[config.mk]
export PLATFORM = asap7
export DESIGN_NAME = noc_ni_inject
export DESIGN_NICKNAME = d
export VERILOG_FILES = /design/src/rtl/noc_ni_inject.sv
export SDC_FILE = /design/constraint.sdc
export NUM_CORES = 1
export LEC_CHECK = 0
export BUFFER_PORTS_ARGS = -buffer_cell BUFx2_ASAP7_75t_R
export CAP_MARGIN = 10
export CORE_MARGIN = 1
export CORE_UTILIZATION = 30
export CORNER = BC
export CTS_CLUSTER_DIAMETER = 40
export DETAILED_ROUTE_END_ITERATION = 6
export HOLD_SLACK_MARGIN = 8.0
export SYNTH_ARGS = -nofsm -noshare
export SYNTH_HDL_FRONTEND = slang
export SYNTH_SLANG_ARGS = --single-unit
[constraint.sdc]
# times in ps, capacitances in fF
create_clock -name clk -period 180 [get_ports clk]
set_input_delay 36 -clock clk [delete_from_list [all_inputs] [get_ports clk]]
set_output_delay 36 -clock clk [all_outputs]
set_load 5 [all_outputs]
[src/rtl/noc_ni_inject.sv]
// noc_ni_inject: NoC network-interface injection stage.
// Packs core requests into 20-bit flits, buffers them in a local FIFO and
// releases them to one router input port under credit-based flow control.
// Optional statistics outputs (sent_cnt, stall_cnt) are present when the
// macro NI_STATS_EN is defined.
module noc_ni_inject #(
  parameter int FIFO_DEPTH = 4,
  parameter int CREDITS    = 4,
  parameter int CNT_W      = 3
) (
  input  logic                          clk,
  input  logic                          rst,
  input  logic                          core_valid,
  output logic                          core_ready,
  input  logic [1:0]                    core_dst_cluster,
  input  logic [1:0]                    core_dst_local,
  input  logic [15:0]                   core_data,
  input  logic                          ci,
  output logic [19:0]                   flit_out,
  output logic                          flit_valid,
  output logic [CNT_W-1:0]              credit_cnt,
  output logic [$clog2(FIFO_DEPTH):0]   fifo_count,
  output logic                          credit_err
`ifdef NI_STATS_EN
  ,
  output logic [15:0]                   sent_cnt,
  output logic [15:0]                   stall_cnt
`endif
);

  localparam int AW = $clog2(FIFO_DEPTH);

  typedef enum logic [1:0] {IDLE, ACTIVE, STALL} state_t;

  state_t             state_q, state_d;
  logic [19:0]        mem [FIFO_DEPTH];
  logic [AW-1:0]      wr_ptr, rd_ptr;
  logic [AW:0]        count_d;
  logic [CNT_W-1:0]   credit_d;
  logic               err_d;
  logic               push, send;

  assign core_ready = (fifo_count != (AW+1)'(FIFO_DEPTH));
  assign push       = core_valid && core_ready;
  assign send       = (fifo_count != '0) && (credit_cnt != '0);

  // Next FIFO occupancy, credit count, error flag and FSM state.
  always_comb begin
    count_d  = fifo_count;
    credit_d = credit_cnt;
    err_d    = credit_err;
    state_d  = state_q;

    if (push && !send)      count_d = fifo_count + 1'b1;
    else if (send && !push) count_d = fifo_count - 1'b1;

    // A returned credit coinciding with a send cancels out.
    if (send && !ci) begin
      credit_d = credit_cnt - 1'b1;
    end else if (ci && !send) begin
      if (credit_cnt == CNT_W'(CREDITS)) err_d = 1'b1;
      else                               credit_d = credit_cnt + 1'b1;
    end

    unique case (state_q)
      IDLE:    if (count_d != '0) state_d = (credit_d == '0) ? STALL : ACTIVE;
      ACTIVE:  if (count_d == '0)       state_d = IDLE;
               else if (credit_d == '0) state_d = STALL;
      STALL:   if (ci) state_d = ACTIVE;
      default: state_d = IDLE;
    endcase
  end

  // Control registers: pointers, occupancy, credits, output flit, FSM state.
  always_ff @(posedge clk) begin
    if (!rst) begin
      wr_ptr     <= '0;
      rd_ptr     <= '0;
      fifo_count <= '0;
      credit_cnt <= CNT_W'(CREDITS);
      credit_err <= 1'b0;
      flit_out   <= '0;
      flit_valid <= 1'b0;
      state_q    <= IDLE;
    end else begin
      fifo_count <= count_d;
      credit_cnt <= credit_d;
      credit_err <= err_d;
      state_q    <= state_d;
      flit_valid <= send;
      if (push) wr_ptr <= wr_ptr + 1'b1;
      if (send) begin
        rd_ptr   <= rd_ptr + 1'b1;
        flit_out <= mem[rd_ptr];
      end
    end
  end

  // FIFO storage; contents are don't-care while the slot is unoccupied.
  always_ff @(posedge clk) begin
    if (push) mem[wr_ptr] <= {core_dst_cluster, core_dst_local, core_data};
  end

`ifdef NI_STATS_EN
  // Statistics counters, wrapping at 16 bits.
  always_ff @(posedge clk) begin
    if (!rst) begin
      sent_cnt  <= '0;
      stall_cnt <= '0;
    end else begin
      if (flit_valid)       sent_cnt  <= sent_cnt + 16'd1;
      if (state_q == STALL) stall_cnt <= stall_cnt + 16'd1;
    end
  end
`endif

endmodule

-- Word-level counts from Yosys, hierarchy flattened
Memories as Yosys holds them, arrays and structs flattened. A register that Yosys moved wholly into a read port is not among the register bits.
Index checks and enable logic that the tools add are counted.
- $add $sub $neg: 6
- equal/unequal tests: 3
- multiplexer cells: 7
- bitwise gates (word level): 1
- reductions and logical operators: 16
- operators with widths (cell ; number):
    two-way mux 3 bit ; 5
    adder 3 x 1 -> 3 bit (second input constant) ; 2
    logical AND 1 bit ; 6
    nonzero test 3 bit ; 2
    subtractor 3 x 1 -> 3 bit (second input constant) ; 2
    adder 2 x 1 -> 2 bit (second input constant) ; 2
    zero test 1 bit ; 4
    nonzero test 2 bit ; 2
    equality test 3 bit (second input constant) ; 1
    inequality test 3 bit (second input constant) ; 1
    AND reduction 3 bit ; 1
    two-way mux 1 bit ; 2
    inequality test 2 bit (second input constant) ; 1
    AND reduction 2 bit ; 1
    NOT 1 bit ; 1
- register bits after elaboration: 12
- RAM bits: 80
- logic and storage cells: 40
- memories kept: 1
- memories (memory ; depth ; bits a word ; read ports ; clocked after memory_dff ; write ports ; RTL line ; text):
    mem ; 4 ; 20 ; 1 ; 1 ; 1 ; 36 ; logic [19:0] mem [FIFO_DEPTH];

-- Longest topological paths before layout
Gate-level depths: netlist (run 1).
- word-level depth: 6
- depth in mapped cells: 6
- depth with buffers taken out: 4

-- Worst setup path before layout (run 1)
Ideal clock, no wire load.
- kind: reg2reg
- start point: reg fifo_count[0]
- end point: mem mem[3][0]
- setup time: 15.0 ps
- data arrival time: 165.5 ps
- data required time: 165.0 ps
- slack: -0.6 ps
- cell stages (with the launch flop): 7
- path buffers: 2
- clock period less this slack: 180.6 ps
- cells stage by stage: DFFHQNx1 NAND2x1 OA211x2 BUFx2 AND2x2 BUFx3 OA21x2
- word-level cells in the longest chain between the ends: 4
- ends and longest elaborated chain (item ; RTL line ; text):
    from (decl) ; 22 ; output logic [$clog2(FIFO_DEPTH):0] fifo_count,
    from (signal assigned) ; 86 ; fifo_count <= count_d;
    inequality test 3 bit ; 43 ; assign core_ready = (fifo_count != (AW+1)'(FIFO_DEPTH));
    logical AND 1 bit ; 44 ; assign push = core_valid && core_ready;
    two-way mux 1 bit ; 101 ; if (push) mem[wr_ptr] <= {core_dst_cluster, core_dst_local, core_data};
    two-way mux 1 bit (implied by the code) ; 101 ;
    to (decl) ; 36 ;
Every way passes these cells.

-- Final worst setup path (run 1)
- start point: reg fifo_count[0]
- end point: out core_ready
- word-level cells in the longest chain between the ends: 1
- ends and longest elaborated chain (item ; RTL line ; text):
    inequality test 3 bit ; 43 ;
    to (decl) ; 14 ; output logic core_ready,
Every way passes these cells.

==> results.json, run 1 <==
{
  "status": "finished, violations left",
  "violations": "negative setup slack",
  "design_area_um2": 85.95,
  "grt_pass1_wl_um": 2484,
  "die_w_um": 17.71,
  "die_area_um2": 313.6,
  "max_freq_mhz": 5342,
  "netlist_instances": 593,
  "synth_fa_ha_area_share_pct": 0,
  "syn_nets": 617,
  "rrSetupSlack_ps": 3,
  "final_cells": 786,
  "area_growth_pct": 16.11,
  "drive_above_1_share_pct": 35.86,
  "critPathKind": "reg -> out",
  "wire_per_inst_um": 1.985,
  "reg2reg_depth": 6,
  "min-delay-path-class": "in -> reg",
  "crit_start": "fifo_count[0]",
  "fin_crit_sh_pct": 104.0,
  "reg2reg_from": "fifo_count[0]",
  "p_leak_nw": 53.58,
  "drt-pass1-iter-count": 4,
  "path_max_fanout": 4,
  "setup_viol": 1,
  "period_needed_ps": 187.2,
  "tritoncts": "done",
  "drcViolationCount": 0,
  "place_congestion": 0.5356,
  "skew_ps": 3.888,
  "hold_depth": 3,
  "num-nets-final": 691,
  "p_total_mw": 3.966,
  "maxCapViolations": 0,
  "maxSlewViolCount": 0,
  "fillCellCount": 1237,
  "yosys.area_share.simple_pct": 19.01,
  "min-delay-start": "core_data[15]",
  "synth_comb_area_leader": "compound AO/OA/AOI/OAI gates",
  "rows": 57,
  "arrival_ps": 151,
  "slew-limit-headroom_pct": 73.37,
  "synth.cell_area_um2": 74.02,
  "ys_seq_area_share_pct": 44.12,
  "synth.largest_area_cell": "DFFHQNx1",
  "placed_area_um2": 80.60,
  "required_ps": 144,
  "grt.m4_usage_pct": 1.230,
  "synth_xor_xnor_area_share_pct": 0.8864,
  "start_util_pct": 30.71,
  "avgSynthCellArea_um2": 0.1248,
  "cts_max_path_buffers": 2,
  "irDropWorstVdd_mv": 10.29,
  "ys_types": 28,
  "clock_sinks": 112,
  "die_y_um": 17.71,
  "most-common-layout-cells": "DFFHQNx1, INVx1, BUFx2",
  "antennaDiodeCount": 0,
  "drtIter0Drc": 140,
  "timing.final.ws_setup_ps": -7.186,
  "core_um2": 241.0,
  "vias_per_cell": 6.688,
  "final_common_cell": "DFFHQNx1",
  "fin_setup_tns_ps": -7.186,
  "grt_busiest_layer": "M2",
  "hold_ws_ps": 11.09,
  "tightest_slew_ps": 85.23,
  "gr-usage-m3_pct": 12.42,
  "placedCellCount": 742,
  "synth_compound_gate_area_share_pct": 25.00,
  "endpoint_kind": "output port",
  "vias": 5257,
  "grt_overflow": 0,
  "port_buffers": 52,
  "grt_pass1_vias": 4920,
  "grt_max_degree": 37,
  "worstSkewPairLatency_ps": 51,
  "synth-warning-count": 1,
  "htree_levels": 3,
  "clk_pin_slew_ps": 26,
  "reg2reg_to": "fifo_count[0]",
  "power_density_nw_per_um2": 46140,
  "synth_top_cell_area_share_pct": 44.12,
  "io_pins": 53,
  "holdPathEnd": "mem[0][15]",
  "wirelength_um": 1560,
  "hpwl_um": 1014,
  "grt_use_total_pct": 6.096,
  "synth-seq-cells": 112,
  "setup.worst_path.start_class": "flip-flop",
  "cts_inserted_buffers": 9,
  "ant_nets": 0,
  "clock_tree.root_cell": "BUFx4",
  "grt_use_m2_pct": 14.31,
  "finalHoldViolations": 0,
  "rsz0062_at_grt": "yes",
  "synth_area_leaders": "DFFHQNx1, OA211x2, AO21x1, INVx1, NAND2x1"
}
## where the power goes
group | total, mW | switching, mW | leakage [nW] | internal, mW
Combinational | 1.69 | 0.860 | 33.8 | 0.833
Clock | 0.649 | 0.351 | 2.02 | 0.298
Sequential | 1.62 | 0.143 | 17.7 | 1.48
Total | 3.97 | 1.35 | 53.6 | 2.61
## logic make-up (layout without fill, tap and decap cells)
kind of cell / Yosys count / count (layout)
AO/OA/AOI/OAI: 176 / 176
buffers and inverters: 143 / 222
AND/OR/NAND/NOR: 158 / 158
XOR/XNOR: 4 / 4
flip-flops: 112 / 112
## sequential cells by signal, summed over array words and instances (netlist names)
name,count
flit_valid,1
fifo_count,3
flit_out,20
rd_ptr,2
wr_ptr,2
mem,80
credit_err,1
credit_cnt,3
## worst max path at each step
stage                          endpoint  slack, ps  cells after the start
after floorplan               mem[3][0]          2                      6
after global placement    fifo_count[0]          9                      5
after detailed placement  fifo_count[0]          7                      5
after CTS                    core_ready         -8                      4
after global routing         core_ready        -12                      4
final                        core_ready         -7                      4
## per-stage QoR
step | worst slack (ps) | utilization (%)
2_1_floorplan | 1.539 | -
3_3_place_gp | 8.531 | 33.44
3_5_place_dp | 7.331 | 33.44
4_1_cts | -7.799 | 35.52
5_1_grt | -11.85 | 35.66
6_report | -7.186 | 35.66
## cell usage after synthesis, drive strengths merged
| cell type | count |
|---|---|
| OR5 | 1 |
| OR4 | 3 |
| NOR2 | 2 |
| NOR3 | 1 |
| BUF | 49 |
| OAI21 | 1 |
| AO211 | 1 |
| OA211 | 64 |
| NAND2 | 46 |
| AND3 | 45 |
| INV | 94 |
| XNOR2 | 3 |
| XOR2 | 1 |
| AO33 | 1 |
| OR3 | 45 |
| AOI21 | 22 |
| AO21 | 62 |
| OR2 | 1 |
| NAND3 | 1 |
| OA21 | 25 |
| AND2 | 11 |
| AND4 | 2 |
| DFFHQN | 112 |
## area by class of cell
class	instances	area, µm²	area share, %
Clock buffer	12	1.866	2.171
Clock inverter	4	0.8894	1.035
Inverter	94	4.184	4.869
Multi-Input combinational cell	338	33.34	38.80
Sequential cell	112	32.69	38.03
Tap cell	114	3.324	3.868
Timing Repair Buffer	112	9.652	11.23
## routing by layer
| layer | routed length, µm | part of all wire, % |
|---|---|---|
| M7 | 0 | 0 |
| M6 | 0 | 0 |
| M5 | 39 | 2.5 |
| M4 | 71 | 4.6 |
| M3 | 769 | 49 |
| M2 | 679 | 44 |
## what timing repair did
item,in CTS,in global routing
endpoints found under the setup margin,7,8
gates cloned,0,0
setup buffers,7,1
hold endpoints to repair,40,0
gates resized for setup,9,6
hold buffers,20,0
pin swaps,1,1
## critical path: stages, from the launching register on
cell and delay, ps:
DFFHQNx1 42, BUFx3 19, AND2x4 15, NAND2x1 7
BUFx3 17
Power figures use the tool's default switching activity.
==> run 2: changes to the inputs <==
--- a/config.mk
+++ b/config.mk
@@ -13,6 +13,7 @@
 export CTS_CLUSTER_DIAMETER = 40
 export DETAILED_ROUTE_END_ITERATION = 6
 export HOLD_SLACK_MARGIN = 8.0
+export SKIP_LAST_GASP = 1
 export SYNTH_ARGS = -nofsm -noshare
 export SYNTH_HDL_FRONTEND = slang
 export SYNTH_SLANG_ARGS = --single-unit
==> run 2 against run 1 <==
Net effect:
- first-iteration DRC count up 0.71%
- largest power group unchanged
- register-to-register slack about the same
- largest cell class unchanged
- cell area about the same
- the flow still finishes with violations (negative setup slack)
==> results.json, run 2 (synthesized netlist as in run 1, its figures left out) <==
{
  "status": "finished, violations left",
  "worstSkewPairLatency_ps": 51,
  "grt_pass1_wl_um": 2484,
  "slew-limit-headroom_pct": 74.09,
  "timing.final.ws_setup_ps": -6.364,
  "min-delay-path-class": "in -> reg",
  "wire_per_inst_um": 1.989,
  "comb_power_share_pct": 42.7,
  "placedCellCount": 742,
  "violations": "negative setup slack",
  "drcViolationCount": 0,
  "pre_cts_ws_ps": 7.331,
  "hpwl_um": 1014,
  "skew_ps": 3.720,
  "setup.worst_path.start_class": "flip-flop",
  "wirelength_um": 1563,
  "setup_viol": 1,
  "cp_slowest_cell": "DFFHQNx1",
  "switching_power_mw": 1.352,
  "finalHoldViolations": 0,
  "period_needed_ps": 186.4,
  "vias_per_cell": 6.696,
  "internal_power_mw": 2.610,
  "max_freq_mhz": 5366,
  "p_seq_share_pct": 40.9,
  "clk_pin_slew_ps": 25,
  "tritoncts": "done",
  "irDropWorstVdd_mv": 10.31,
  "fin_crit_sh_pct": 103.5,
  "cts_max_path_buffers": 2,
  "cts_inserted_buffers": 9,
  "largest_register_ffs": 80,
  "regMostFlops": "mem",
  "clock_tree.root_cell": "BUFx4",
  "grt_max_degree": 37,
  "maxSlewViolCount": 0,
  "core_um2": 241.0,
  "die_w_um": 17.71,
  "arrival_ps": 150,
  "htree_levels": 3,
  "sw_frac_of_total_pct": 34.12,
  "grt_use_total_pct": 6.096,
  "top_regs": "mem: 80 flops, flit_out: 20 flops",
  "maxCapViolations": 0,
  "cp_cell_sequence": "BUFx3 -> AND2x4 -> NAND2x1 -> BUFx3",
  "final_common_cell": "DFFHQNx1",
  "port_buffers": 52,
  "drt-pass1-iter-count": 4,
  "m4_length_um": 69,
  "rsz0062_at_grt": "yes",
  "area_growth_pct": 16.03,
  "final_cells": 786,
  "critPathKind": "reg -> out",
  "required_ps": 144,
  "grt_overflow": 0,
  "start_util_pct": 30.71,
  "p_clk_share_pct": 16.4,
  "place_congestion": 0.5356,
  "vias": 5263,
  "p_leak_nw": 53.54,
  "drt-m2-wl_um": 683,
  "grt_pass1_vias": 4920,
  "drtIter0Drc": 141,
  "design_area_um2": 85.89,
  "m3WireLength_um": 769,
  "placed_area_um2": 80.60,
  "num-nets-final": 691,
  "drive_above_1_share_pct": 35.71,
  "tightest_slew_ps": 82.92,
  "power_density_nw_per_um2": 46130,
  "max_stage_delay_ps": 42,
  "cp_common_cell": "BUFx3",
  "antennaDiodeCount": 0,
  "io_pins": 53,
  "most-common-layout-cells": "DFFHQNx1, INVx1, BUFx2",
  "clock_sinks": 112,
  "ant_nets": 0,
  "die_y_um": 17.71,
  "die_area_um2": 313.6,
  "endpoint_kind": "output port",
  "rows": 57,
  "path_max_fanout": 4
}
## run 2: routing by layer
metal	global-route usage (%)	share of wire (%)	vias up
M7	0	0	-
M6	0	0	0
M5	1.653	2.6	0
M4	1.230	4.4	48
M3	12.42	49	185
M2	14.31	44	2896
M1	-	-	2134
## run 2: layout make-up
class	instances	area, µm²
fill	1239	155.1
multi-input combinational	338	33.29
sequential	112	32.69
timing repair buffer	112	9.652
inverter	94	4.184
tap	114	3.324
clock buffer	12	1.866
clock inverter	4	0.8894
## run 2: power by group through the flow
| stage | Clock [mW] | Combinational, mW | Sequential [mW] |
|---|---|---|---|
| after floorplan | 0 | 1.37 | 1.66 |
| after global placement | 0 | 1.62 | 1.67 |
| after detailed placement | 0 | 1.63 | 1.67 |
| after CTS | 0.656 | 1.68 | 1.62 |
| after global routing | 0.678 | 1.78 | 1.64 |
| final | 0.649 | 1.69 | 1.62 |
## run 2: timing repair
action	4_1_cts	5_1_grt
pin swaps	1	1
endpoints found under the setup margin	7	8
resized for setup	9	5
hold buffers	20	0
setup buffers	7	1
hold endpoints to repair	40	0
## run 2: worst max-delay path: cells and delay by family (launching register included)
family,cells,cell delay [ps]
AND/OR/NAND/NOR,2,21
flip-flops,1,42
buffers and inverters,2,36
## run 2: stage by stage
stage          TNS, ps  utilization (%)  power (mW)  hold WS (ps)
2_1_floorplan        0                -       3.029         39.58
3_3_place_gp         0            33.44       3.291         44.33
3_5_place_dp         0            33.44       3.295         44.32
4_1_cts         -7.799            35.52       3.961         9.935
5_1_grt         -22.39            35.64       4.097         8.042
6_report        -6.364            35.64       3.962         11.27
## run 2: path summary, 6_finish.rpt
check,cells after the start,slack [ps],start,endpoint
min reg2reg,2,45,mem[1][5],mem[1][5]
max reg2reg,6,3,fifo_count[0],fifo_count[0]
max,4,-6,fifo_count[0],core_ready
min,3,11,core_data[15],mem[0][15]
